$ cat src/rtl/cordic_pkg.sv
// Shared definitions for the CORDIC rotation pipeline and its scheduler.
//   DATA_W / SEL_W / PIPE_DEPTH : default datapath geometry
//   angle_45 .. angle_1         : atan(2^-i) in the datapath angle format (256 LSB per degree)
//   id_width()                  : requester-ID width for a given requester count
//   rr_wrap()                   : single-step modulo used by the round-robin search
// The per-stage tag is a packed {v, id} pair; the scheduler declares it with
// its own ID width because that width follows NUM_REQ.
package cordic_pkg;

  localparam int DATA_W     = 24;
  localparam int SEL_W      = 4;
  localparam int PIPE_DEPTH = 5;

  // 24'h002d00 = 45 deg, i.e. 256 LSB per degree.
  localparam logic [DATA_W-1:0] angle_45 = 24'h002d00;  // atan(1)
  localparam logic [DATA_W-1:0] angle_26 = 24'h001a91;  // atan(1/2)
  localparam logic [DATA_W-1:0] angle_14 = 24'h000e09;  // atan(1/4)
  localparam logic [DATA_W-1:0] angle_7  = 24'h000720;  // atan(1/8)
  localparam logic [DATA_W-1:0] angle_3  = 24'h000394;  // atan(1/16)
  localparam logic [DATA_W-1:0] angle_1  = 24'h0001ca;  // atan(1/32)

  function automatic int id_width(input int num_req);
    return (num_req > 1) ? $clog2(num_req) : 1;
  endfunction

  // Callers guarantee 0 <= i < 2*n, so one conditional subtract is a full modulo.
  function automatic int rr_wrap(input int i, input int n);
    return (i >= n) ? (i - n) : i;
  endfunction

endpackage

$ cat src/rtl/rr_arbiter.sv
// Round-robin arbiter that owns the priority pointer.
//   clk, rst   : clock, asynchronous active-high reset (pointer -> 0)
//   req        : per-requester request (already masked by the caller)
//   advance    : the current grant was taken; pointer moves past the winner
//   grant      : one-hot grant (zero when nothing requests)
//   grant_idx  : index of the granted requester (0 when nothing is granted)
//   any_grant  : some requester is granted this cycle
module rr_arbiter
  import cordic_pkg::*;
#(
  parameter int NUM_REQ = 4,
  parameter int ID_W    = 2
) (
  input  logic               clk,
  input  logic               rst,
  input  logic [NUM_REQ-1:0] req,
  input  logic               advance,
  output logic [NUM_REQ-1:0] grant,
  output logic [ID_W-1:0]    grant_idx,
  output logic               any_grant
);

  logic [ID_W-1:0] ptr_q;

  // First asserted request at or after the pointer, wrapping once around.
  always_comb begin
    int cand;
    cand      = 0;
    grant     = '0;
    grant_idx = '0;
    any_grant = 1'b0;
    for (int i = 0; i < NUM_REQ; i++) begin
      cand = rr_wrap(int'(ptr_q) + i, NUM_REQ);
      if (!any_grant && req[cand]) begin
        any_grant   = 1'b1;
        grant[cand] = 1'b1;
        grant_idx   = ID_W'(cand);
      end
    end
  end

  always_ff @(posedge clk or posedge rst) begin
    if (rst) begin
      ptr_q <= '0;
    end else if (advance) begin
      ptr_q <= ID_W'(rr_wrap(int'(grant_idx) + 1, NUM_REQ));
    end
  end

endmodule

$ cat src/rtl/cordic_pipe_sched.sv
// Scheduler sharing one CORDIC rotation pipeline between NUM_REQ requesters.
//   clk, rst                     : clock, asynchronous active-high reset
//   req_valid/req_ready          : per-requester handshake
//   req_x/req_y/req_angle/req_sel: packed operands, requester i at [i*W +: W]
//   drain                        : level, blocks new grants while high
//   dp_valid, dp_x/y/angle/sel   : granted operand set to pipeline stage 1 (zero when idle)
//   dp_reg_en                    : enable for every pipeline register
//   res_x/res_y/res_angle        : pipeline outputs
//   res_valid/res_ready, res_id  : result handshake and requester ID of the result
//   res_xo/res_yo/res_ao         : pass-through of the pipeline outputs
//   busy, drained                : occupancy != 0, drain with empty pipeline
//
// Handshakes: a transfer happens on a rising edge where valid & ready are both
// high. req_ready never depends on anything but the request vector, stall,
// drain and the pointer; res_valid stays high with res_id/res_xo stable until
// res_ready takes it. A blocked result freezes the whole pipeline, so no
// request is accepted in a cycle where the output is stalled.
module cordic_pipe_sched #(
  parameter int NUM_REQ    = 4,
  parameter int DATA_W     = cordic_pkg::DATA_W,
  parameter int SEL_W      = cordic_pkg::SEL_W,
  parameter int PIPE_DEPTH = cordic_pkg::PIPE_DEPTH,
  parameter int ID_W       = cordic_pkg::id_width(NUM_REQ)
) (
  input  logic                      clk,
  input  logic                      rst,
  input  logic [NUM_REQ-1:0]        req_valid,
  output logic [NUM_REQ-1:0]        req_ready,
  input  logic [NUM_REQ*DATA_W-1:0] req_x,
  input  logic [NUM_REQ*DATA_W-1:0] req_y,
  input  logic [NUM_REQ*DATA_W-1:0] req_angle,
  input  logic [NUM_REQ*SEL_W-1:0]  req_sel,
  input  logic                      drain,
  output logic                      dp_valid,
  output logic [DATA_W-1:0]         dp_x,
  output logic [DATA_W-1:0]         dp_y,
  output logic [DATA_W-1:0]         dp_angle,
  output logic [SEL_W-1:0]          dp_sel,
  output logic                      dp_reg_en,
  input  logic [DATA_W-1:0]         res_x,
  input  logic [DATA_W-1:0]         res_y,
  input  logic [DATA_W-1:0]         res_angle,
  output logic                      res_valid,
  input  logic                      res_ready,
  output logic [ID_W-1:0]           res_id,
  output logic [DATA_W-1:0]         res_xo,
  output logic [DATA_W-1:0]         res_yo,
  output logic [DATA_W-1:0]         res_ao,
  output logic                      busy,
  output logic                      drained
);

  localparam int OCC_W = $clog2(PIPE_DEPTH + 1);

  typedef struct packed {
    logic            v;
    logic [ID_W-1:0] id;
  } tag_t;

  tag_t               tag_q [PIPE_DEPTH];
  logic [OCC_W-1:0]   occ_q;

  logic               stall;
  logic               grant_en;
  logic [NUM_REQ-1:0] req_masked;
  logic [NUM_REQ-1:0] grant;
  logic [ID_W-1:0]    grant_idx;
  logic               any_grant;
  logic               accept;
  logic               retire;

  assign res_valid = tag_q[PIPE_DEPTH-1].v;
  assign res_id    = tag_q[PIPE_DEPTH-1].id;
  assign stall     = res_valid & ~res_ready;
  assign dp_reg_en = ~stall;

  // rst gates the grant so req_ready drops the moment reset is asserted.
  assign grant_en   = ~stall & ~drain & ~rst;
  assign req_masked = req_valid & {NUM_REQ{grant_en}};

  rr_arbiter #(
    .NUM_REQ (NUM_REQ),
    .ID_W    (ID_W)
  ) u_arb (
    .clk       (clk),
    .rst       (rst),
    .req       (req_masked),
    .advance   (accept),
    .grant     (grant),
    .grant_idx (grant_idx),
    .any_grant (any_grant)
  );

  // A grant is only ever given to an asserted request, so grant == accept.
  assign req_ready = grant;
  assign accept    = any_grant;
  assign retire    = res_valid & res_ready;
  assign dp_valid  = any_grant;

  always_comb begin
    dp_x     = '0;
    dp_y     = '0;
    dp_angle = '0;
    dp_sel   = '0;
    if (any_grant) begin
      dp_x     = req_x    [int'(grant_idx)*DATA_W +: DATA_W];
      dp_y     = req_y    [int'(grant_idx)*DATA_W +: DATA_W];
      dp_angle = req_angle[int'(grant_idx)*DATA_W +: DATA_W];
      dp_sel   = req_sel  [int'(grant_idx)*SEL_W  +: SEL_W];
    end
  end

  // Tags move in lockstep with the datapath registers.
  always_ff @(posedge clk or posedge rst) begin
    if (rst) begin
      for (int k = 0; k < PIPE_DEPTH; k++) begin
        tag_q[k] <= '0;
      end
    end else if (dp_reg_en) begin
      tag_q[0].v  <= any_grant;
      tag_q[0].id <= any_grant ? grant_idx : '0;
      for (int k = 1; k < PIPE_DEPTH; k++) begin
        tag_q[k] <= tag_q[k-1];
      end
    end
  end

  // Accept needs ~stall, so with a full pipeline any accept coincides with a
  // retire and the count cannot exceed PIPE_DEPTH.
  always_ff @(posedge clk or posedge rst) begin
    if (rst) begin
      occ_q <= '0;
    end else begin
      case ({accept, retire})
        2'b10:   occ_q <= occ_q + OCC_W'(1);
        2'b01:   occ_q <= occ_q - OCC_W'(1);
        default: occ_q <= occ_q;
      endcase
    end
  end

  assign busy    = (occ_q != '0);
  assign drained = drain & (occ_q == '0);

  assign res_xo = res_x;
  assign res_yo = res_y;
  assign res_ao = res_angle;

endmodule

$ cat config.mk
export PLATFORM = ihp-sg13g2
export DESIGN_NAME = cordic_pipe_sched
export DESIGN_NICKNAME = d
export VERILOG_FILES = /design/src/rtl/cordic_pkg.sv /design/src/rtl/rr_arbiter.sv /design/src/rtl/cordic_pipe_sched.sv
export SDC_FILE = /design/constraint.sdc
export NUM_CORES = 1
export LEC_CHECK = 0
export BUFFER_PORTS_ARGS = -buffer_cell sg13g2_buf_2
export CAP_MARGIN = 20
export CORE_ASPECT_RATIO = 0.75
export CORE_MARGIN = 20
export CORE_UTILIZATION = 39
export DETAILED_ROUTE_END_ITERATION = 6
export HOLD_SLACK_MARGIN = 0.08
export PLACE_DENSITY_LB_ADDON = 0.2
export SLEW_MARGIN = 40
export SYNTH_ARGS = -nofsm -noshare
export SYNTH_HDL_FRONTEND = slang
export SYNTH_SLANG_ARGS = --single-unit
$ cat constraint.sdc
create_clock -name clk -period 1.65 [get_ports clk]
set_input_delay 0.0825 -clock clk [delete_from_list [all_inputs] [get_ports clk]]
set_output_delay 0.0825 -clock clk [all_outputs]
set_load 0.005 [all_outputs]
==> impl_metrics.json, run 1 <==
{
  "status": "complete, but fails checks",
  "violations": "negative setup slack",
  "slew_headroom_pct": 91.4,
  "routed_wl_um": 35300,
  "fmax_mhz": 515,
  "cts.reportedPaths.clkPinSlew_ns": 0.02,
  "die_h_um": 165,
  "tightest_slew_ns": 0.217,
  "globalplace.congestion": 0.710,
  "drtPass1Iterations": 5,
  "num_antenna_cells": 0,
  "cts_root_buf": "buf_8",
  "drt_iter0_drc": 328,
  "antenna_found_initial": 0,
  "min_period_ns": 1.94,
  "die_x_um": 207,
  "vias_per_cell": 5.62,
  "slew_violations": 0,
  "post_drt_wl_per_cell_um": 31.0,
  "fin_area_mm2": 0.0138,
  "clk_path_buf_depth": 2,
  "synth_top_area_share_pct": 20.5,
  "dieArea_mm2": 0.0342,
  "syn2layout_area_growth_pct": 69.1,
  "antenna_left": 0,
  "rows": 32,
  "worst_slack_ns": -0.290,
  "drc": 0,
  "cp.arrival_ns": 1.86,
  "fillers": 1019,
  "cts_hold_buf": 0,
  "hold_viol_final": 0,
  "endpoint_kind": "primary output",
  "syn-cell-area_mm2": 0.00816,
  "cts.sinks": 20,
  "hold_path.class": "primary input to primary output",
  "drive_gt1_share_pct": 50.6,
  "synth_flop_cell": "dfrbpq_1",
  "ys_seq_area_share_pct": 12.0,
  "pin_count": 543,
  "yosysWarnings": 1,
  "cts_tree": "built",
  "netlist_instances": 684,
  "rsz0062_at_grt": "yes",
  "overflow": 0,
  "crit_fanout": 8,
  "grt_max_degree": 9,
  "synth.distinct_cells": 35,
  "finalNonFillerCells": 1137,
  "period_share_pct": 118,
  "insertion_delay_ns": 0.14,
  "preCtsSetupSlack_ns": -0.339,
  "multiInputGateArea_mm2": 0.00574,
  "via_count": 6385,
  "whs_ns": 0.165,
  "io_buffers": 398,
  "dp_hpwl_um": 30000,
  "cts_made_buffers": 5,
  "setup-violations-final": 80,
  "core_area_mm2": 0.0201,
  "grt_pass1_vias": 6621,
  "netlist_top_cells_area": "mux2_1 (20%), dfrbpq_1 (12%), o21ai_1 (10%)",
  "crit_path_start_kind": "register",
  "placedCellCount": 1103,
  "drv_fanout": 0,
  "synth_nets": 1068,
  "seq_area_um2": 982,
  "post-synth-top-area-cell": "mux2_1",
  "initial_utilization_pct": 40.5,
  "worstPathRequired_ns": 1.57,
  "nets": 1523,
  "taps": 0,
  "cap_violations": 0,
  "dpl-instance-area_mm2": 0.0117,
  "track_usage_pct": 12.6,
  "grt_pass1_wl_um": 48000,
  "fin_skew_ns": 0.00107,
  "synth.avg_cell_area_um2": 11.9,
  "htree_levels": 2,
  "path_class": "register to primary output",
  "synth-seq-cells": 20
}
-- final timing paths --
kind / from / end / slack [ns] / depth (start not counted)
max in group asynchronous: rst / tag_q[9] / 1.01 / 4
max: res_valid / dp_y[2] / -0.29 / 15
min reg2reg: occ_q[2] / occ_q[2] / 0.28 / 1
min: res_angle[13] / res_ao[13] / 0.17 / 0
max reg2reg: res_valid / occ_q[1] / -0.09 / 12
min in group asynchronous: rst / tag_q[3] / 0.35 / 3
-- repair_timing --
action | 4_1_cts | 5_1_grt
setup buffers | 23 | 10
pin swaps | 40 | 43
gates resized for setup | 123 | 96
endpoints found under the setup margin | 82 | 83
-- through the flow --
stage,utilization [%],TNS [ns]
finish,68.5,-18.34
detailed placement,57.9,-12.28
global route,68.5,-28.60
floorplan,-,0
CTS,64.9,-17.41
global placement,57.9,-7.22
-- cell usage after synthesis (2+ instances only) --
cell type  number
a21o_1          2
a21oi_1        89
a221oi_1        2
a22oi_1         4
and2_1          5
and4_1          2
buf_1          81
buf_16          5
buf_2          12
buf_4          19
buf_8          16
dfrbpq_1       20
inv_1          10
mux2_1         92
nand2_1        95
nand2_2         2
nand2b_1       13
nand3_1         4
nand3b_1        2
nand4_1         3
nor2_1         11
nor2b_1        78
nor2b_2         2
nor3_1          4
nor3_2          2
nor4_2          3
o21ai_1        93
or2_1           4
xnor2_1         3
-- logic make-up (layout without fill, tap and decap cells) --
group           count (synthesis)  count (layout)  share of synthesized area [%]
compound gates                191             191                           21.6
xor+xnor                        4               4                          0.712
mux                            93              93                           20.9
simple gates                  232             232                           24.6
flops                          20              20                           12.0
buf+inv                       144             597                           20.1
-- layout make-up --
type | instances | share of cell area (%)
flip-flops and latches | 20 | 7.12
inverters | 11 | 0.473
repair buffers | 581 | 50.0
multi-input cells | 520 | 41.6
clock buffers | 5 | 0.855
-- sequential cells by signal (all words and copies together) (netlist names) --
register     cells
res_id           2
u_arb.ptr_q      2
tag_q           12
occ_q            3
res_valid        1
-- per-layer routing --
metal	part of all wire, %	vias up	track usage [%]	wire (µm)
Metal3	47	265	22.2	16400
Metal4	5.6	6	1.41	1990
Metal5	0.31	-	0	108
Metal2	47	2939	27.7	16700
Metal1	-	3175	-	-
-- critical path, cell delays in order, from the launching register on --
cell and delay, ns:
dfrbpq_1 0.18, nor2b_2 0.20, inv_4 0.08, and4_1 0.10
o21ai_1 0.10, a221oi_1 0.09, buf_2 0.11, a22oi_1 0.11
buf_2 0.13, buf_16 0.09, buf_16 0.08, buf_16 0.07
mux2_1 0.18, nand2_2 0.05, o21ai_1 0.07, buf_2 0.10
-- cell usage in the layout, fill, tap and decap left out, types with 3 or more instances in the layout --
| master | n |
|---|---|
| a21oi_1 | 75 |
| a21oi_2 | 14 |
| a22oi_1 | 4 |
| and2_1 | 5 |
| buf_1 | 74 |
| buf_16 | 29 |
| buf_2 | 424 |
| buf_4 | 9 |
| buf_8 | 50 |
| dfrbpq_1 | 19 |
| inv_1 | 10 |
| mux2_1 | 92 |
| nand2_1 | 73 |
| nand2_2 | 24 |
| nand2b_1 | 13 |
| nand3_1 | 4 |
| nand4_1 | 3 |
| nor2_1 | 10 |
| nor2b_1 | 66 |
| nor2b_2 | 14 |
| nor3_1 | 4 |
| nor4_2 | 3 |
| o21ai_1 | 93 |
| or2_1 | 4 |
| xnor2_1 | 3 |
Power of run 1 is not shown: default switching activity piles up to over one toggle a cycle in this logic, so the estimate is an artifact.
==> inputs of run 2 (changes only) <==
CORE_AREA = 20 20 165 168   (was default)
CORE_ASPECT_RATIO = default   (was 0.75)
CORE_MARGIN = default   (was 20)
CORE_UTILIZATION = default   (was 39)
DIE_AREA = 0 0 185 188   (was default)
SYNTH_HIERARCHICAL = 1   (was default)
==> impl_metrics.json, run 2 <==
{
  "setup-violations-final": 76,
  "synth_nets": 739,
  "netlist_top_cells_area": "mux4_1 (44%), dfrbpq_1 (15%), and2_1 (11%)",
  "cts_root_buf": "buf_8",
  "worst_slack_ns": -0.163,
  "cts_made_buffers": 5,
  "synth_comb_area_leader": "multiplexers",
  "worstPathRequired_ns": 1.57,
  "largest_register_ffs": 12,
  "grt_pass1_vias": 4780,
  "nets": 1140,
  "hold_viol_final": 0,
  "fin_skew_ns": 0.00167,
  "fmax_mhz": 551,
  "vias_per_cell": 5.79,
  "taps": 0,
  "final_common_cell": "buf_2",
  "pwr-share-seq_pct": 26.8,
  "fillers": 1143,
  "globalplace.congestion": 0.647,
  "slew_violations": 0,
  "period_share_pct": 110,
  "post-synth-top-area-cell": "mux4_1",
  "dp_hpwl_um": 26900,
  "netlist_instances": 355,
  "rr_endpoint": "occ_q[2]",
  "clk_path_buf_depth": 2,
  "seq_area_um2": 980,
  "antenna_left": 0,
  "clkPwrFrac_pct": 9.8,
  "tightest_slew_ns": 0.202,
  "antenna_found_initial": 0,
  "drc": 0,
  "holdPathStages": 0,
  "syn2layout_area_growth_pct": 69.2,
  "r2r_cells": 12,
  "synth_xor_xnor_area_share_pct": 0.885,
  "initial_utilization_pct": 31.6,
  "p_sw_share_pct": 27.0,
  "synthMuxAreaShare_pct": 48.0,
  "htree_levels": 2,
  "synth-seq-cells": 20,
  "intPower_mw": 2.56,
  "powerDensity_mw_per_mm2": 316,
  "r2r_slack_ns": 0.12,
  "synth-compound-area-share_pct": 3.51,
  "drive_gt1_share_pct": 62.9,
  "pin_count": 543,
  "reg2reg_from": "res_valid",
  "drv_fanout": 0,
  "insertion_delay_ns": 0.14,
  "min_period_ns": 1.81,
  "io_buffers": 398,
  "synth_top_area_share_pct": 44.2,
  "slew_headroom_pct": 91.9,
  "die_x_um": 185,
  "cts_tree": "built",
  "drt_iter0_drc": 219,
  "p_leak_nw": 726,
  "synth_flop_cell": "dfrbpq_1",
  "layout_common_cells": "buf_2 (409), and2_1 (77), mux4_1 (76)",
  "crit_fanout": 8,
  "dpl-instance-area_mm2": 0.0100,
  "die_h_um": 188,
  "grt_max_degree": 9,
  "ys_seq_area_share_pct": 14.9,
  "num_antenna_cells": 0,
  "ys_top_cells_by_count": "and2_1 (81), buf_1 (81), mux4_1 (76), dfrbpq_1 (20), mux2_1 (14)",
  "violations": "negative setup slack",
  "synth_simple_gate_area_share_pct": 14.5,
  "syn-cell-area_mm2": 0.00656,
  "rsz0062_at_grt": "yes",
  "synth.distinct_cells": 28,
  "yosysWarnings": 4,
  "hold_path.class": "primary input to primary output",
  "cap_violations": 0,
  "grt_pass1_wl_um": 41000,
  "synth.avg_cell_area_um2": 18.5,
  "holdPathEnd": "res_xo[19]",
  "post_drt_wl_per_cell_um": 39.8,
  "p_switching_uw": 948,
  "cts.sinks": 20,
  "path_class": "register to primary output",
  "routed_wl_um": 30000,
  "crit_path_start_kind": "register",
  "via_count": 4368,
  "cts.reportedPaths.clkPinSlew_ns": 0.03,
  "status": "complete, but fails checks",
  "cp.arrival_ns": 1.73,
  "fin_area_mm2": 0.0111,
  "holdCritStartpoint": "res_x[19]",
  "comb_power_share_pct": 63.4,
  "endpoint_kind": "primary output",
  "dieArea_mm2": 0.0348,
  "overflow": 0,
  "multiInputGateArea_mm2": 0.00441,
  "rows": 38,
  "track_usage_pct": 10.9,
  "peakVddDrop_mv": 3.52,
  "preCtsSetupSlack_ns": -0.0910,
  "largestRegisters": "tag_q x12, occ_q x3",
  "drtPass1Iterations": 4,
  "core_area_mm2": 0.0208,
  "largest_register": "tag_q"
}
[run 2: cell count changes after synthesis, sizes merged, moves of 4 or more]
cell / previous run / this run
nand2: 97 / 4
o21ai: 93 / 8
a21oi: 89 / 6
nor2b: 80 / 1
mux2: 92 / 14
and2: 5 / 81
mux4: 1 / 76
buf: 133 / 103
nand2b: 14 / 2
nor3: 6 / 1
nor2: 12 / 8
[run 2: how the worst max path moves through the flow]
stage	slack, ns	startpoint	cells past startpoint	endpoint
3_3_place_gp	-0.08	res_valid	12	dp_y[9]
2_1_floorplan	-0.03	res_valid	11	dp_x[0]
4_1_cts	-0.16	res_valid	13	dp_y[13]
5_1_grt	-0.26	res_valid	13	dp_x[0]
3_5_place_dp	-0.09	res_valid	12	dp_y[17]
6_report	-0.16	res_valid	14	dp_x[0]
[run 2: layout make-up]
type / count / area share [%]
Clock buffer: 5 / 1.06
Sequential cell: 20 / 8.83
Inverter: 11 / 0.719
Multi-Input combinational cell: 221 / 39.7
Timing Repair Buffer: 497 / 49.6
[run 2: power by group through the flow]
stage / Sequential (mW) / Combinational [mW] / Clock (mW)
finish: 0.939 / 2.22 / 0.345
global route: 0.953 / 2.36 / 0.365
global placement: 0.941 / 1.93 / 0
floorplan: 0.924 / 1.25 / 0
detailed placement: 0.946 / 1.95 / 0
CTS: 0.941 / 2.10 / 0.349
[run 2: cell families after synthesis]
| logic type | Yosys count |
|---|---|
| buffers and inverters | 114 |
| AND/OR/NAND/NOR | 105 |
| multiplexers | 90 |
| AO/OA/AOI/OAI | 22 |
| flip-flops | 20 |
| XOR/XNOR | 4 |
[run 2: what timing repair did]
action                     in CTS  in global routing
resized for setup              38                 36
hold buffers                    0                  0
setup endpoints to repair      76                 82
pin swaps                      10                  7
setup buffers                  22                  6
[run 2: metal layers]
metal   track usage [%]  share of wire (%)  wire length [µm]  up-vias
Metal1                -                  -                 -     2134
Metal3             18.0                 45             13600      110
Metal5                0              0.077                23        -
Metal4            0.596                2.3               680        2
Metal2             25.7                 52             15700     2122
[run 2: per-stage QoR]
step | hold WS, ns | setup TNS [ns] | utilization (%) | instances | power [mW]
2_1_floorplan | 0.218 | -0.859 | - | 355 | 2.18
3_3_place_gp | 0.165 | -2.84 | 48.2 | 721 | 2.87
3_5_place_dp | 0.165 | -3.10 | 48.2 | 721 | 2.89
4_1_cts | 0.165 | -9.93 | 51.4 | 748 | 3.39
5_1_grt | 0.165 | -17.50 | 53.5 | 754 | 3.68
6_report | 0.165 | -9.70 | 53.5 | 754 | 3.51
[run 2: worst max-delay path, cell delays in order (launching register included)]
cell and delay, ns:
dfrbpq_1 0.17, nor2b_2 0.09, nor3_2 0.12, buf_1 0.10, and2_2 0.13, nand2b_1 0.08, a21oi_1 0.08, a221oi_1 0.05
buf_2 0.12, buf_16 0.09, buf_16 0.08, buf_16 0.08, mux4_1 0.19, and2_1 0.11, buf_2 0.09
Note: power is estimated with default switching activity, not from simulation.
==> inputs of run 3 (changes only) <==
ABC_AREA = 1   (was default)
CORE_AREA = default   (was 20 20 165 168)
CORE_ASPECT_RATIO = 0.75   (was default)
CORE_MARGIN = 20   (was default)
CORE_UTILIZATION = 42   (was default)
DIE_AREA = default   (was 0 0 185 188)
==> impl_metrics.json, run 3 <==
{
  "status": "complete, but fails checks",
  "violations": "negative setup slack",
  "wl_metal4_um": 891,
  "synth-seq-cells": 20,
  "dpl-instance-area_mm2": 0.0130,
  "synth_top_area_share_pct": 12.1,
  "via_count": 7031,
  "htree_levels": 2,
  "post_drt_wl_per_cell_um": 27.7,
  "grt_pass1_vias": 7143,
  "cap_violations": 0,
  "rsz0062_at_grt": "yes",
  "routed_wl_um": 36900,
  "num_antenna_cells": 0,
  "fin_area_mm2": 0.0151,
  "insertion_delay_ns": 0.14,
  "drc": 0,
  "synth_flop_cell": "dfrbpq_1",
  "dieArea_mm2": 0.0358,
  "grt_pass1_wl_um": 50000,
  "die_x_um": 212,
  "initial_utilization_pct": 43.6,
  "die_h_um": 169,
  "cp.arrival_ns": 1.97,
  "cts_hold_buf": 0,
  "min_period_ns": 2.05,
  "placedCellCount": 1262,
  "vias_per_cell": 5.29,
  "worstPathRequired_ns": 1.57,
  "dp_hpwl_um": 30600,
  "syn-cell-area_mm2": 0.00931,
  "grt_max_degree": 9,
  "layout_common_cells": "buf_2 (418), nand2b_1 (124), buf_1 (108)",
  "largestRegisters": "tag_q x12, occ_q x3",
  "endpoint_kind": "primary output",
  "synth_nets": 1218,
  "yosysWarnings": 4,
  "multiInputGateArea_mm2": 0.00588,
  "top_layer_used": "Metal4",
  "clk_path_buf_depth": 2,
  "post-synth-top-area-cell": "nand2b_1",
  "globalplace.congestion": 0.664,
  "hold_viol_final": 0,
  "netlist_instances": 834,
  "crit_path_start_kind": "register",
  "cts_made_buffers": 5,
  "routedLengthmetal2_um": 17800,
  "final_common_cell": "buf_2",
  "fmax_mhz": 488,
  "ys_seq_area_share_pct": 10.5,
  "slew_headroom_pct": 91.9,
  "cts.reportedPaths.clkPinSlew_ns": 0.02,
  "period_share_pct": 124,
  "worst_slack_ns": -0.400,
  "tightest_slew_ns": 0.202,
  "finalNonFillerCells": 1329,
  "route.metal3.wl_um": 18200,
  "taps": 0,
  "antenna_found_initial": 0,
  "finalCoreUtilization_pct": 70.7,
  "synth.distinct_cells": 30,
  "synth.avg_cell_area_um2": 11.2,
  "syn2layout_area_growth_pct": 62.4,
  "yosysMostFrequentCell": "nand2b_1",
  "pin_count": 543,
  "io_buffers": 398,
  "path_class": "register to primary output",
  "ys_top_cells_by_count": "nand2b_1 (124), inv_1 (102), a21oi_1 (98), nand3_1 (87), o21ai_1 (86)",
  "cts_tree": "built",
  "crit_fanout": 6,
  "slew_violations": 0,
  "drt_iter0_drc": 359,
  "overflow": 0,
  "netlist_top_cells_area": "nand2b_1 (12%), dfrbpq_1 (11%), a21oi_1 (9.5%)",
  "fin_setup_tns_ns": -26.56,
  "fillers": 1117,
  "rows": 33,
  "seq_area_um2": 982,
  "hold_path.class": "primary input to primary output",
  "drive_gt1_share_pct": 52.1,
  "drtPass1Iterations": 6,
  "cts_root_buf": "buf_8",
  "largest_register_ffs": 12,
  "fin_skew_ns": 0.00270,
  "nets": 1712,
  "antenna_left": 0,
  "drv_fanout": 0,
  "setup-violations-final": 83,
  "cts.sinks": 20,
  "core_area_mm2": 0.0214,
  "track_usage_pct": 12.3,
  "largest_register": "tag_q"
}
## run 3: cell count changes after synthesis, moves of 25 or more
cell / delta
a21oi_1: +92
inv_1: +93
nand2b_2: +33
and2_1: -81
a21oi_2: +61
mux4_1: -76
nand2b_1: +122
nand3_1: +84
o21ai_1: +78
nand2_1: +25
## run 3: cell type report
| type | count | area share (%) |
|---|---|---|
| inverter | 106 | 4.30 |
| sequential | 20 | 6.49 |
| timing repair buffer | 624 | 49.4 |
| multi-input combinational | 571 | 38.8 |
| clock buffer | 8 | 0.924 |
## run 3: repair_timing
action / 4_1_cts / 5_1_grt
pin swaps: 84 / 78
resized for setup: 89 / 97
endpoints found under the setup margin: 77 / 84
setup buffers: 30 / 84
## run 3: per-stage QoR
stage / hold WS, ns / setup slack (ns)
floorplan: 0.218 / 0.00735
global placement: 0.165 / -0.125
detailed placement: 0.165 / -0.358
CTS: 0.165 / -0.244
global route: 0.165 / -0.550
finish: 0.165 / -0.400
## run 3: kinds of logic (layout without fill, tap and decap cells)
family          count (synthesis)  after routing  share of synthesized area (%)
flops                          20             20                           10.5
xor+xnor                        3              3                          0.468
compound gates                245            245                           27.4
simple gates                  321            321                           32.8
mux                             2              2                          0.390
buf+inv                       243            738                           28.4
## run 3: path summary, 6_finish.rpt
path / start / end / slack [ns] / cells past startpoint
worst min-delay path: res_angle[12] / res_ao[12] / 0.17 / 0
min in group asynchronous: rst / u_arb/ptr_q[0] / 0.25 / 3
max in group asynchronous: rst / tag_q[6] / 0.80 / 5
worst max-delay path: res_valid / dp_y[17] / -0.40 / 22
worst max register to register: res_valid / tag_q[12] / -0.05 / 19
worst min register to register: tag_q[8] / tag_q[5] / 0.28 / 2
## run 3: routing by layer
metal   vias up  track usage, %
Metal2     3258            26.5
Metal5        -               0
Metal4        0           0.362
Metal3      141            22.8
Metal1     3632               -
## run 3: critical path, stage by stage, from the launching register on
cell      delay (ns)
dfrbpq_2        0.18
nand2b_1        0.04
nand3_1         0.08
buf_4           0.10
nor2b_2         0.10
inv_2           0.05
nand2_2         0.04
nand2_2         0.06
nor2_2          0.09
nor2_2          0.08
nand2_2         0.04
nand2_2         0.05
buf_2           0.08
nor2_2          0.05
nor2_2          0.05
buf_8           0.09
buf_16          0.08
buf_16          0.08
buf_8           0.07
nand2b_1        0.04
nand3_1         0.12
a21oi_1         0.12
buf_2           0.11
Power of run 3 is left out for the same reason.
